**src/rtl/mc_defs.sv**
```systemverilog
// ============================================================================
//  Module      : mc_defs (package)
//  Description : Shared definitions for the multi-cycle MIPS control path and
//                datapath: state codes, opcode/funct values, mux-select and
//                ALU encodings, and the one-hot instruction-class layout.
//  Revision    : 1.0 - initial release
// ============================================================================
`default_nettype none

package mc_defs;

    // Controller state codes (3-bit state register).
    localparam logic [2:0] c_ST_IF  = 3'd0;
    localparam logic [2:0] c_ST_DCD = 3'd1;
    localparam logic [2:0] c_ST_EXE = 3'd2;
    localparam logic [2:0] c_ST_MEM = 3'd3;
    localparam logic [2:0] c_ST_WB  = 3'd4;

    // Opcodes (IR[31:26]).
    localparam logic [5:0] c_OP_RTYPE = 6'b000000;
    localparam logic [5:0] c_OP_ORI   = 6'b001101;
    localparam logic [5:0] c_OP_LW    = 6'b100011;
    localparam logic [5:0] c_OP_SW    = 6'b101011;
    localparam logic [5:0] c_OP_BEQ   = 6'b000100;
    localparam logic [5:0] c_OP_LUI   = 6'b001111;
    localparam logic [5:0] c_OP_JAL   = 6'b000011;

    // R-type function codes (IR[5:0]).
    localparam logic [5:0] c_FN_ADDU = 6'b100001;
    localparam logic [5:0] c_FN_SUBU = 6'b100011;
    localparam logic [5:0] c_FN_JR   = 6'b001000;

    // ALUCtrl encodings.
    localparam logic [2:0] c_ALU_ADD = 3'b000;
    localparam logic [2:0] c_ALU_SUB = 3'b001;
    localparam logic [2:0] c_ALU_OR  = 3'b010;
    localparam logic [2:0] c_ALU_LUI = 3'b011;

    // RegDst encodings.
    localparam logic [1:0] c_DST_RT = 2'b00;
    localparam logic [1:0] c_DST_RD = 2'b01;
    localparam logic [1:0] c_DST_RA = 2'b10;

    // RegSrc encodings.
    localparam logic [1:0] c_SRC_ALU = 2'b00;
    localparam logic [1:0] c_SRC_MEM = 2'b01;
    localparam logic [1:0] c_SRC_PC  = 2'b10;

    // nPC_sel encodings.
    localparam logic [1:0] c_NPC_SEQ = 2'b00;
    localparam logic [1:0] c_NPC_BR  = 2'b01;
    localparam logic [1:0] c_NPC_JMP = 2'b10;
    localparam logic [1:0] c_NPC_REG = 2'b11;

    // One-hot instruction class. The R-type ALU class is split into its add
    // and subtract members so the controller needs nothing but the class.
    localparam int c_CLS_W    = 10;
    localparam int c_CLS_ADDU = 0;
    localparam int c_CLS_SUBU = 1;
    localparam int c_CLS_ORI  = 2;
    localparam int c_CLS_LUI  = 3;
    localparam int c_CLS_LW   = 4;
    localparam int c_CLS_SW   = 5;
    localparam int c_CLS_BEQ  = 6;
    localparam int c_CLS_JAL  = 7;
    localparam int c_CLS_JR   = 8;
    localparam int c_CLS_NOP  = 9;

    typedef logic [c_CLS_W-1:0] instrClass_t;

endpackage

`default_nettype wire

```
**src/rtl/instr_decode.sv**
```systemverilog
// ============================================================================
//  Module      : instr_decode
//  Description : Combinational decode of opcode/funct into a one-hot
//                instruction class. Any unsupported encoding maps to nop.
//  Ports       : i_opcode  - IR[31:26]
//                i_funct   - IR[5:0]
//                o_class   - one-hot class (exactly one bit set)
//  Revision    : 1.0 - initial release
// ============================================================================
`default_nettype none

module instr_decode
    import mc_defs::*;
(
    input  logic [5:0]  i_opcode,
    input  logic [5:0]  i_funct,
    output instrClass_t o_class
);

    always_comb begin
        o_class = '0;
        case (i_opcode)
            c_OP_RTYPE: begin
                case (i_funct)
                    c_FN_ADDU: o_class[c_CLS_ADDU] = 1'b1;
                    c_FN_SUBU: o_class[c_CLS_SUBU] = 1'b1;
                    c_FN_JR:   o_class[c_CLS_JR]   = 1'b1;
                    default:   o_class[c_CLS_NOP]  = 1'b1;
                endcase
            end
            c_OP_ORI: o_class[c_CLS_ORI] = 1'b1;
            c_OP_LUI: o_class[c_CLS_LUI] = 1'b1;
            c_OP_LW:  o_class[c_CLS_LW]  = 1'b1;
            c_OP_SW:  o_class[c_CLS_SW]  = 1'b1;
            c_OP_BEQ: o_class[c_CLS_BEQ] = 1'b1;
            c_OP_JAL: o_class[c_CLS_JAL] = 1'b1;
            default:  o_class[c_CLS_NOP] = 1'b1;
        endcase
    end

endmodule

`default_nettype wire

```
**src/rtl/multicycle_ctrl.sv**
```systemverilog
// ============================================================================
//  Module      : multicycle_ctrl
//  Description : Multi-cycle MIPS control FSM (IF/DCD/EXE/MEM/WB). Outputs
//                decode combinationally from the state register and the
//                decoded instruction class; the 3-bit state is the only
//                storage.
//  Ports       : clk, reset (async, active-high -> IF)
//                opcode, funct        - latched instruction fields
//                zero                 - ALU equal flag (EXE)
//                mem_ready            - shared memory port completes access
//                PCWr, IRWr, RegWrite, MemWrite - write enables
//                RegDst, RegSrc, ALUSrc, ExtOp, ALUCtrl, nPC_sel - selects
//                instr_done           - pulse on last cycle of instruction
//                state                - current state (debug)
//  Revision    : 1.0 - initial release
// ============================================================================
`default_nettype none

module multicycle_ctrl
    import mc_defs::*;
(
    input  logic       clk,
    input  logic       reset,
    input  logic [5:0] opcode,
    input  logic [5:0] funct,
    input  logic       zero,
    input  logic       mem_ready,
    output logic       PCWr,
    output logic       IRWr,
    output logic       RegWrite,
    output logic       MemWrite,
    output logic [1:0] RegDst,
    output logic [1:0] RegSrc,
    output logic       ALUSrc,
    output logic       ExtOp,
    output logic [2:0] ALUCtrl,
    output logic [1:0] nPC_sel,
    output logic       instr_done,
    output logic [2:0] state
);

    logic [2:0]  r_state;
    logic [2:0]  w_nextState;
    instrClass_t w_class;
    logic        w_finishInDcd;

    instr_decode u_decode (
        .i_opcode (opcode),
        .i_funct  (funct),
        .o_class  (w_class)
    );

    // jal, jr and nop complete entirely in DCD.
    assign w_finishInDcd = w_class[c_CLS_JAL] | w_class[c_CLS_JR] | w_class[c_CLS_NOP];

    always_ff @(posedge clk or posedge reset) begin
        if (reset) begin
            r_state <= c_ST_IF;
        end else begin
            r_state <= w_nextState;
        end
    end

    assign state = r_state;

    always_comb begin
        w_nextState = c_ST_IF;
        PCWr        = 1'b0;
        IRWr        = 1'b0;
        RegWrite    = 1'b0;
        MemWrite    = 1'b0;
        RegDst      = c_DST_RT;
        RegSrc      = c_SRC_ALU;
        ALUSrc      = 1'b0;
        ExtOp       = 1'b0;
        ALUCtrl     = c_ALU_ADD;
        nPC_sel     = c_NPC_SEQ;
        instr_done  = 1'b0;

        // Selects stay constant from DCD to the end of the instruction so
        // the datapath sees stable inputs. IR is not valid yet during IF.
        if (r_state != c_ST_IF) begin
            if (w_class[c_CLS_ADDU]) begin
                RegDst = c_DST_RD;
            end
            if (w_class[c_CLS_SUBU]) begin
                ALUCtrl = c_ALU_SUB;
                RegDst  = c_DST_RD;
            end
            if (w_class[c_CLS_ORI]) begin
                ALUCtrl = c_ALU_OR;
                ALUSrc  = 1'b1;
            end
            if (w_class[c_CLS_LUI]) begin
                ALUCtrl = c_ALU_LUI;
                ALUSrc  = 1'b1;
            end
            if (w_class[c_CLS_LW] | w_class[c_CLS_SW]) begin
                ALUSrc = 1'b1;
                ExtOp  = 1'b1;
            end
            if (w_class[c_CLS_LW]) begin
                RegSrc = c_SRC_MEM;
            end
            if (w_class[c_CLS_BEQ]) begin
                ALUCtrl = c_ALU_SUB;
                ExtOp   = 1'b1;
                nPC_sel = c_NPC_BR;
            end
            if (w_class[c_CLS_JAL]) begin
                RegDst  = c_DST_RA;
                RegSrc  = c_SRC_PC;
                nPC_sel = c_NPC_JMP;
            end
            if (w_class[c_CLS_JR]) begin
                nPC_sel = c_NPC_REG;
            end
        end

        case (r_state)
            c_ST_IF: begin
                IRWr        = 1'b1;
                PCWr        = mem_ready;
                w_nextState = mem_ready ? c_ST_DCD : c_ST_IF;
            end
            c_ST_DCD: begin
                PCWr        = w_class[c_CLS_JAL] | w_class[c_CLS_JR];
                RegWrite    = w_class[c_CLS_JAL];
                instr_done  = w_finishInDcd;
                w_nextState = w_finishInDcd ? c_ST_IF : c_ST_EXE;
            end
            c_ST_EXE: begin
                PCWr       = w_class[c_CLS_BEQ] & zero;
                instr_done = w_class[c_CLS_BEQ];
                if (w_class[c_CLS_BEQ]) begin
                    w_nextState = c_ST_IF;
                end else if (w_class[c_CLS_LW] | w_class[c_CLS_SW]) begin
                    w_nextState = c_ST_MEM;
                end else begin
                    w_nextState = c_ST_WB;
                end
            end
            c_ST_MEM: begin
                MemWrite   = w_class[c_CLS_SW];
                instr_done = w_class[c_CLS_SW] & mem_ready;
                if (!mem_ready) begin
                    w_nextState = c_ST_MEM;
                end else if (w_class[c_CLS_SW]) begin
                    w_nextState = c_ST_IF;
                end else begin
                    w_nextState = c_ST_WB;
                end
            end
            c_ST_WB: begin
                RegWrite    = 1'b1;
                instr_done  = 1'b1;
                w_nextState = c_ST_IF;
            end
            default: begin
                w_nextState = c_ST_IF;
            end
        endcase
    end

endmodule

`default_nettype wire

```
**config.mk**
```make
export PLATFORM = asap7
export DESIGN_NAME = multicycle_ctrl
export DESIGN_NICKNAME = d
export VERILOG_FILES = /design/src/rtl/mc_defs.sv /design/src/rtl/instr_decode.sv /design/src/rtl/multicycle_ctrl.sv
export SDC_FILE = /design/constraint.sdc
export NUM_CORES = 1
export LEC_CHECK = 0
export ABC_CLOCK_PERIOD_IN_PS = 130
export BUFFER_PORTS_ARGS = -buffer_cell BUFx2_ASAP7_75t_R
export CORE_MARGIN = 1
export CORE_UTILIZATION = 42
export CORNER = BC
export CTS_CLUSTER_SIZE = 10
export DETAILED_ROUTE_END_ITERATION = 16
export PLACE_DENSITY = 0.76
export SYNTH_ARGS = -nofsm -noshare
export SYNTH_HDL_FRONTEND = slang
export SYNTH_SLANG_ARGS = --single-unit
```
**constraint.sdc**
```tcl
# times in ps, capacitances in fF
create_clock -name clk -period 130 [get_ports clk]
set_input_delay 13 -clock clk [delete_from_list [all_inputs] [get_ports clk]]
set_output_delay 13 -clock clk [all_outputs]
set_load 0.5 [all_outputs]
```
==> impl_metrics.json, run 1 <==
{
  "status": "complete, but fails checks",
  "violations": "negative setup slack",
  "p_switching_uw": 81.4,
  "synth-seq-cells": 3,
  "cap_violations": 0,
  "die-area_sq_um": 44.7,
  "crit_path_start_kind": "flip-flop",
  "ir_drop_mv": 5.87,
  "syn-cell-area_sq_um": 9.22,
  "yosys.area.top_type_share": 0.123,
  "layout_commonest_cell": "BUFx2",
  "max_stage_delay_ps": 41,
  "final_cell_mix": "34 x BUFx2, 21 x BUFx3, 12 x INVx1, 7 x AND4x1, 7 x AND2x2",
  "use_m3": 0.154,
  "yosysSeqAreaShare": 0.123,
  "start_util": 0.432,
  "p_int_uw": 142,
  "yosys_warnings": 1,
  "largest_reg_flops": 3,
  "grt_max_degree": 8,
  "grtUsagem2": 0.125,
  "placed_cells": 167,
  "maxSlewViolCount": 0,
  "place_congestion": 0.506,
  "cp_data_arrival_time_ps": 156,
  "numCtsBuffers": 3,
  "total_leakage_power_uw": 0.00983,
  "nets": 159,
  "totalPowerFinal_uw": 223,
  "synthTopCellsByArea": "DFFASRHQNx1 12%, AND2x2 8.5%, AND4x1 7.8%",
  "detail_route.wirelength_microns": 231,
  "routed_via_density": 5.57,
  "pwr-share-comb": 0.609,
  "required_ps": 117,
  "reg2regPathDepth": 6,
  "cts-root-buf": "BUFx2",
  "numPortBuffers": 33,
  "die_w_microns": 6.68,
  "path_cells": "BUFx6f > INVx6 > AND2x4 > AO32x1 > AO221x2 > BUFx3",
  "drive_gt1_frac": 0.599,
  "synth.avg_cell_area_sq_um": 0.107,
  "p_sw_frac": 0.365,
  "r2r-start": "state[0]",
  "grt_pass1_vias": 1024,
  "n_antenna_cell": 0,
  "drtIter0Drc": 20,
  "overflow": 0,
  "clock-sinks": 3,
  "n_fill_cell": 127,
  "critical_path_class": "reg -> out",
  "path_max_fanout": 4,
  "worst_pin_slew_ps": 35.8,
  "power.share.clock": 0.261,
  "setup_viol": 18,
  "min_period_ps": 169,
  "seq_power_share": 0.130,
  "rows": 17,
  "grtUsageTotal": 0.0677,
  "cts_tree": "built",
  "core_area_sq_um": 21.3,
  "clock_latency_ps": 25,
  "grt_pass1_wl_microns": 396,
  "layoutNonFillerInstCount": 176,
  "dr_total_vias": 981,
  "r2r_setup_slack_ps": -5,
  "reg2reg_to": "state[1]",
  "slowest_stage": "DFFASRHQNx1",
  "seq_area_sq_um": 1.14,
  "clock_path_buffers": 2,
  "setup_ws_ps": -39.0,
  "endpoint_kind": "primary output",
  "post-dp-hpwl_microns": 196,
  "drt_first_pass_iters": 3,
  "syn-instance-count": 86,
  "setup_tns_ps": -442,
  "timing.final.crit_share": 1.30,
  "top_usage_layer": "M3",
  "fmax_mhz": 5920,
  "htreeDepth": 1,
  "use_m4": 0.0262,
  "drt-wirelength-per-cell_microns": 1.31,
  "clkTransAtPathRegs_ps": 7,
  "io_pins": 35,
  "skew_ps": 0.948,
  "slew_headroom": 0.888,
  "rsz0062_at_grt": "yes",
  "powerDensity_nw_per_um2": 15000,
  "hold_viol_final": 0,
  "die_y_microns": 6.68,
  "multiInputGateArea_sq_um": 6.94,
  "postRouteAntennaNets": 0,
  "synth_largest_area_cell": "DFFASRHQNx1",
  "syn_to_final_growth_pct": 62.0,
  "drc": 0,
  "synth_cell_type_count": 32,
  "hp-class": "in -> async"
}
[kinds of logic after synthesis]
logic type	Yosys count	share of synthesized area
DFF	3	0.123
buffers and inverters	20	0.149
AOI/OAI and AO/OA	19	0.252
other	2	0.00949
and+or+nand+nor	42	0.467
[layer usage]
metal | vias up | wire length [microns]
M2 | 488 | 75
M3 | 59 | 119
M6 | 0 | 0
M7 | - | 0
M5 | 0 | 13
M4 | 20 | 22
M1 | 414 | -
[critical path, delay by kind of cell (launching register included)]
family	cells	cell delay, ps
compound gates	2	42
buf+inv	3	34
flops	1	41
simple gates	1	12
[repair_timing]
action / in CTS / in global routing
endpoints found under the hold margin: 3 / 0
hold buffers: 2 / 0
setup buffers: 2 / 1
pin swaps: 7 / 2
gates cloned: 1 / 0
resized for setup: 7 / 3
setup endpoints to repair: 17 / 20
[cell type report]
| type | count | share of cell area |
|---|---|---|
| inverter | 13 | 0.0430 |
| tap | 34 | 0.0664 |
| tie | 4 | 0.0117 |
| clock buffer | 4 | 0.0195 |
| sequential | 3 | 0.0762 |
| multi-input combinational | 62 | 0.465 |
| timing repair buffer | 56 | 0.318 |
[metrics by stage]
stage | area (sq um) | setup WS, ps | hold WS [ps] | util
2_1_floorplan | 9.59 | -1.52 | 3.72 | -
3_3_place_gp | 14.0 | -15.5 | 17.1 | 0.656
3_5_place_dp | 14.0 | -16.8 | 18.7 | 0.656
4_1_cts | 14.9 | -38.7 | 11.2 | 0.697
5_1_grt | 14.9 | -44.4 | 11.4 | 0.700
6_report | 14.9 | -39.0 | 11.9 | 0.700
[cell usage after synthesis]
cell type	count
TIELOx1	1
AO221x1	1
OA211x2	1
AO21x2	1
AND3x1	3
AO211x2	1
AOI221x1	1
TIEHIx1	1
OR3x1	3
OR5x1	1
AND4x1	7
OAI21x1	1
AO21x1	4
AO32x1	2
BUFx3	1
INVx1	12
AND4x2	2
BUFx6f	3
AO221x2	1
BUFx4f	1
AND5x2	1
NAND2x1	5
AOI22x1	1
AND2x2	9
AND3x4	1
NOR2x1	6
OR4x1	3
BUFx2	2
OA21x2	5
DFFASRHQNx1	3
INVx2	1
NAND3x1	1
[power groups by stage]
stage,clock (uW),sequential (uW),combinational [uW]
final,58.3,29.0,136
after global routing,61.7,29.3,141
after CTS,58.7,29.0,134
after detailed placement,0,29.4,120
after global placement,0,29.4,119
after floorplan,0,28.7,73.8
[how the worst max path moves through the flow]
stage / from / endpoint / slack (ps) / cells past startpoint
CTS: state[0] / instr_done / -39 / 6
finish: state[0] / instr_done / -39 / 6
detailed placement: opcode[3] / PCWr / -17 / 6
global placement: opcode[3] / PCWr / -16 / 6
global route: state[0] / instr_done / -44 / 6
floorplan: state[0] / instr_done / -2 / 5
Power figures use the tool's default switching activity.
==> run 2: changes to the inputs <==
--- a/config.mk
+++ b/config.mk
@@ -7,12 +7,16 @@
 export LEC_CHECK = 0
 export ABC_CLOCK_PERIOD_IN_PS = 130
 export BUFFER_PORTS_ARGS = -buffer_cell BUFx2_ASAP7_75t_R
+export CELL_PAD_IN_SITES_DETAIL_PLACEMENT = 0
+export CELL_PAD_IN_SITES_GLOBAL_PLACEMENT = 1
+export CORE_ASPECT_RATIO = 0.7
 export CORE_MARGIN = 1
-export CORE_UTILIZATION = 42
+export CORE_UTILIZATION = 30
 export CORNER = BC
 export CTS_CLUSTER_SIZE = 10
 export DETAILED_ROUTE_END_ITERATION = 16
-export PLACE_DENSITY = 0.76
+export PLACE_DENSITY_LB_ADDON = 0.1
+export SETUP_SLACK_MARGIN = 50.0
 export SYNTH_ARGS = -nofsm -noshare
 export SYNTH_HDL_FRONTEND = slang
 export SYNTH_SLANG_ARGS = --single-unit
==> run 2 against run 1 <==
The flow still finishes with violations (negative setup slack). Cell count is 4.0% higher. Die area is 28% higher. Combinational power is 11% higher. Critical path depth stayed put. First-iteration DRC count is 80% lower. Core utilization is 14 points lower. Sequential share of layout area is 0.47 points lower. Flip-flop and latch count stayed put. Largest power group unchanged. Cell area is 6.6% higher. Register-to-register slack worse by 22 ps. Largest cell class unchanged.
==> impl_metrics.json, run 2 (synthesis results as in run 1) <==
{
  "status": "complete, but fails checks",
  "violations": "negative setup slack",
  "grtUsageTotal": 0.0610,
  "fmax_mhz": 5840,
  "n_antenna_cell": 0,
  "crit_cells": 6,
  "die_y_microns": 6.64,
  "clkTransAtPathRegs_ps": 9,
  "numPortBuffers": 33,
  "r2r-start": "state[0]",
  "ir_drop_mv": 2.72,
  "drtIter0Drc": 4,
  "path_cells": "BUFx6f > INVx6 > AND2x4 > AO32x1 > AO221x2 > BUFx3",
  "clock_latency_ps": 26,
  "fin_area_sq_um": 15.9,
  "die-area_sq_um": 57.2,
  "powerDensity_nw_per_um2": 15200,
  "holdWs_ps": 10.5,
  "dpl_cell_area_sq_um": 14.5,
  "crit_family": "compound AO/OA/AOI/OAI gates",
  "min_period_ps": 171,
  "maxSlewViolCount": 0,
  "endpoint_kind": "primary output",
  "overflow": 0,
  "drt_first_pass_iters": 2,
  "rsz0062_at_grt": "yes",
  "place_congestion": 0.479,
  "endpoint": "instr_done",
  "cp_data_arrival_time_ps": 158,
  "nets": 168,
  "grt_pass1_vias": 1058,
  "m4_length_microns": 22,
  "cts_tree": "built",
  "die_w_microns": 8.62,
  "dr_total_vias": 1083,
  "clock_path_buffers": 2,
  "hold_viol_final": 0,
  "hp-class": "in -> reg",
  "cp-startpoint": "state[0]",
  "skew_ps": 1.36,
  "reg2regPathDepth": 7,
  "worst_pin_slew_ps": 36.3,
  "slew_headroom": 0.887,
  "layout_commonest_cell": "BUFx2",
  "grt_max_degree": 8,
  "io_pins": 35,
  "max_stage_delay_ps": 41,
  "path_max_fanout": 4,
  "reg2reg_to": "state[2]",
  "setup_viol": 20,
  "required_ps": 117,
  "cap_violations": 0,
  "drive_gt1_frac": 0.642,
  "totalPowerFinal_uw": 242,
  "crit_path_start_kind": "flip-flop",
  "numCtsBuffers": 3,
  "clock-sinks": 3,
  "timing.final.crit_share": 1.32,
  "cts-root-buf": "BUFx2",
  "r2r_setup_slack_ps": -27,
  "critical_path_class": "reg -> out",
  "wl_m3_microns": 119,
  "syn_to_final_growth_pct": 72.8,
  "core_area_sq_um": 28.5,
  "slowest_stage": "DFFASRHQNx1",
  "drt-wirelength-per-cell_microns": 1.47,
  "drc": 0,
  "detail_route.wirelength_microns": 269,
  "path_buf_inv": 3,
  "rows": 16,
  "grt_pass1_wl_microns": 452,
  "setup_ws_ps": -41.1,
  "total_leakage_power_uw": 0.0113,
  "routed_via_density": 5.92,
  "postRouteAntennaNets": 0,
  "htreeDepth": 1,
  "wl_m2_microns": 118,
  "largest_reg_flops": 3,
  "final_cell_mix": "32 x BUFx2, 31 x BUFx3, 10 x INVx1, 7 x AND4x1",
  "finish.utilization": 0.559,
  "post-dp-hpwl_microns": 222,
  "start_util": 0.324
}
[run 2: changes by cell type in the layout (fill, tap and decap cells not counted)]
cell,change
INVx3,+2
NAND2x1,-1
AND2x4,+1
BUFx3,+10
BUFx6f,+1
NAND2x2,+1
AND2x2,-1
INVx1,-2
BUFx2,-2
[run 2: worst reg2reg max path, stage by stage (launching register included)]
cell and delay, ps:
DFFASRHQNx1 41, BUFx6f 17, INVx6 7, BUFx3 13, BUFx6f 12, BUFx6f 13
OR5x1 28, AOI22x1 13
[run 2: worst min-delay path by stage]
stage,from,to,slack (ps),cells past startpoint
after global routing,reset,state[2],11,4
after global placement,reset,state[2],20,2
final,mem_ready,state[0],10,3
after detailed placement,reset,state[2],21,2
after floorplan,reset,state[0],4,1
after CTS,mem_ready,state[0],10,3
[run 2: layout make-up]
| type | instances | area (sq um) |
|---|---|---|
| multi-input cells | 62 | 7.06 |
| inverters | 13 | 0.700 |
| tie cells | 4 | 0.175 |
| clock buffers | 4 | 0.292 |
| flip-flops and latches | 3 | 1.14 |
| well taps | 32 | 0.933 |
| repair buffers | 65 | 5.63 |
| fillers | 177 | 12.5 |
[run 2: through the flow]
step | setup slack, ps | TNS, ps | instances
2_1_floorplan | -1.47 | -2.30 | 88
3_3_place_gp | -21.6 | -167 | 170
3_5_place_dp | -22.6 | -172 | 170
4_1_cts | -40.6 | -558 | 181
5_1_grt | -46.0 | -667 | 183
6_report | -41.1 | -573 | 183
[run 2: layer usage]
| metal | GRT usage | part of all wire |
|---|---|---|
| M3 | 0.118 | 0.44 |
| M2 | 0.138 | 0.44 |
| M4 | 0.0233 | 0.082 |
| M7 | 0 | 0 |
| M6 | 0 | 0 |
| M5 | 0.0175 | 0.033 |
[run 2: power by group]
group	leakage [uW]	switching [uW]	internal [uW]
combinational	0.0108	65.9	85.5
clock	0.000174	21.5	40.2
sequential	0.000318	2.07	26.5
total	0.0113	89.5	152
[run 2: what timing repair did]
action	in CTS	in global routing
resized for setup	14	0
pin swaps	7	1
cloned	1	0
hold endpoints to repair	3	0
hold buffers	2	0
setup endpoints to repair	21	21
setup buffers	4	2
==> run 3: changes to the inputs <==
--- a/config.mk
+++ b/config.mk
@@ -9,13 +9,13 @@
 export BUFFER_PORTS_ARGS = -buffer_cell BUFx2_ASAP7_75t_R
 export CELL_PAD_IN_SITES_DETAIL_PLACEMENT = 0
 export CELL_PAD_IN_SITES_GLOBAL_PLACEMENT = 1
-export CORE_ASPECT_RATIO = 0.7
 export CORE_MARGIN = 1
 export CORE_UTILIZATION = 30
 export CORNER = BC
 export CTS_CLUSTER_SIZE = 10
 export DETAILED_ROUTE_END_ITERATION = 16
 export PLACE_DENSITY_LB_ADDON = 0.1
+export RECOVER_POWER = 50
 export SETUP_SLACK_MARGIN = 50.0
 export SYNTH_ARGS = -nofsm -noshare
 export SYNTH_HDL_FRONTEND = slang
==> run 3 against run 2 <==
The flow still finishes with violations (negative setup slack). Core utilization decreased by 2.0 points. Critical path type unchanged. First-iteration DRC count fell by 25%. Wire length shrank 9.3%. Via count shrank 8.6%. Sequential share of layout area decreased by 0.058 points. Worst setup slack improved by 2.1 ps. Cell count up 1.6%. Clock skew shrank 0.43 ps.
==> impl_metrics.json, run 3 (synthesis results as in run 1) <==
{
  "cap_violations": 0,
  "drt-wirelength-per-cell_microns": 1.31,
  "htreeDepth": 1,
  "clock_path_buffers": 2,
  "core_area_sq_um": 29.7,
  "postRouteAntennaNets": 0,
  "path_max_fanout": 4,
  "grtUsageTotal": 0.0529,
  "setup_viol": 19,
  "cts_tree": "built",
  "critical_path_class": "reg -> out",
  "maxSlewViolCount": 0,
  "place_congestion": 0.480,
  "r2r-start": "state[2]",
  "dpl_cell_area_sq_um": 14.6,
  "violations": "negative setup slack",
  "die-area_sq_um": 56.9,
  "ir_drop_mv": 5.95,
  "dp_slack_ps": -18.3,
  "reg2reg_to": "state[2]",
  "reg2regPathDepth": 6,
  "detail_route.wirelength_microns": 244,
  "seq_area_sq_um": 1.14,
  "nets": 163,
  "cts-root-buf": "BUFx2",
  "rsz0062_at_grt": "yes",
  "overflow": 0,
  "n_fill_cell": 180,
  "powerDensity_nw_per_um2": 14200,
  "syn_to_final_growth_pct": 74.2,
  "routed_via_density": 5.32,
  "rows": 20,
  "io_pins": 35,
  "clkTransAtPathRegs_ps": 7,
  "hold-path-endpoint": "state[0]",
  "setup_tns_ps": -519,
  "drc": 0,
  "multiInputGateArea_sq_um": 6.97,
  "die_w_microns": 7.54,
  "setup_ws_ps": -39.0,
  "grt_pass1_wl_microns": 406,
  "n_antenna_cell": 0,
  "endpoint_kind": "primary output",
  "cp_data_arrival_time_ps": 156,
  "layout_commonest_cell": "BUFx3",
  "crit_path_start_kind": "flip-flop",
  "worst_pin_slew_ps": 40.1,
  "dr_total_vias": 990,
  "fmax_mhz": 5920,
  "required_ps": 117,
  "post-dp-hpwl_microns": 207,
  "numCtsBuffers": 3,
  "status": "complete, but fails checks",
  "final_cell_mix": "33 x BUFx3, 23 x BUFx2, 9 x INVx1, 9 x BUFx6f, 7 x AND4x1",
  "min_period_ps": 169,
  "r2r_setup_slack_ps": -19,
  "largest_reg_flops": 3,
  "skew_ps": 0.929,
  "drt_first_pass_iters": 2,
  "total_leakage_power_uw": 0.0116,
  "clock_latency_ps": 25,
  "hp-class": "in -> reg",
  "layoutNonFillerInstCount": 186,
  "worstHoldStart": "mem_ready",
  "grt_max_degree": 11,
  "drive_gt1_frac": 0.637,
  "finish.utilization": 0.540,
  "whs_path_depth": 3,
  "clock-sinks": 3,
  "timing.final.crit_share": 1.30,
  "hold_viol_final": 0,
  "die_y_microns": 7.54,
  "slew_headroom": 0.875,
  "grt_pass1_vias": 1024,
  "fin_area_sq_um": 16.1,
  "numPortBuffers": 33,
  "drtIter0Drc": 3,
  "start_util": 0.310,
  "placed_cells": 176
}
run 3: changes by cell type in the layout (fill, tap and decap cells not counted):
cell	before	now
AND2x2	6	5
AND2x4	3	4
BUFx2	32	23
BUFx3	31	33
BUFx6f	6	9
INVx1	10	9
INVx2	0	1
INVx3	2	1
INVx4	0	1
NAND2x2	3	2
run 3: final cells by class:
cell class / count / share of cell area
Tie cell: 4 / 0.0109
Sequential cell: 3 / 0.0708
Clock buffer: 4 / 0.0182
Tap cell: 40 / 0.0727
Multi-Input combinational cell: 61 / 0.434
Inverter: 13 / 0.0454
Timing Repair Buffer: 61 / 0.348
run 3: timing repair:
item | CTS | global route
hold buffers | 2 | 0
setup buffers | 3 | 1
pin swaps | 5 | 1
gates resized for setup | 22 | 6
hold endpoints to repair | 3 | 0
endpoints found under the setup margin | 21 | 21
run 3: report_power, final:
group / switching [uW] / internal [uW]
sequential: 2.53 / 26.6
clock: 17.8 / 40.1
combinational: 61.3 / 79.1
run 3: how the worst max path moves through the flow:
stage,to,startpoint,slack [ps]
after floorplan,instr_done,state[0],-1
after global placement,instr_done,opcode[0],-17
after detailed placement,instr_done,opcode[0],-18
after CTS,instr_done,state[1],-39
after global routing,RegDst[0],state[1],-43
final,instr_done,state[0],-39
run 3: per-stage QoR:
step / total power [uW] / hold slack (ps)
floorplan: 105 / 3.72
global placement: 151 / 17.3
detailed placement: 152 / 17.9
CTS: 223 / 11.5
global route: 236 / 11.8
finish: 227 / 10.9
run 3: critical path, stage by stage, from the launching register on:
cell and delay, ps:
DFFASRHQNx1 41, BUFx6f 16, INVx6 6, AND2x4 12, AO32x1 19, AO221x2 23, BUFx3 13
run 3: metal layers:
layer  wire length (microns)  vias to the layer above  track usage  share of wire
M1                         -                      421            -              -
M2                        95                      498        0.120           0.39
M3                       111                       51       0.0999           0.45
M4                        22                       20       0.0151          0.090
M5                        15                        0       0.0235          0.061
M6                         0                        0            0              0
M7                         0                        -            0              0
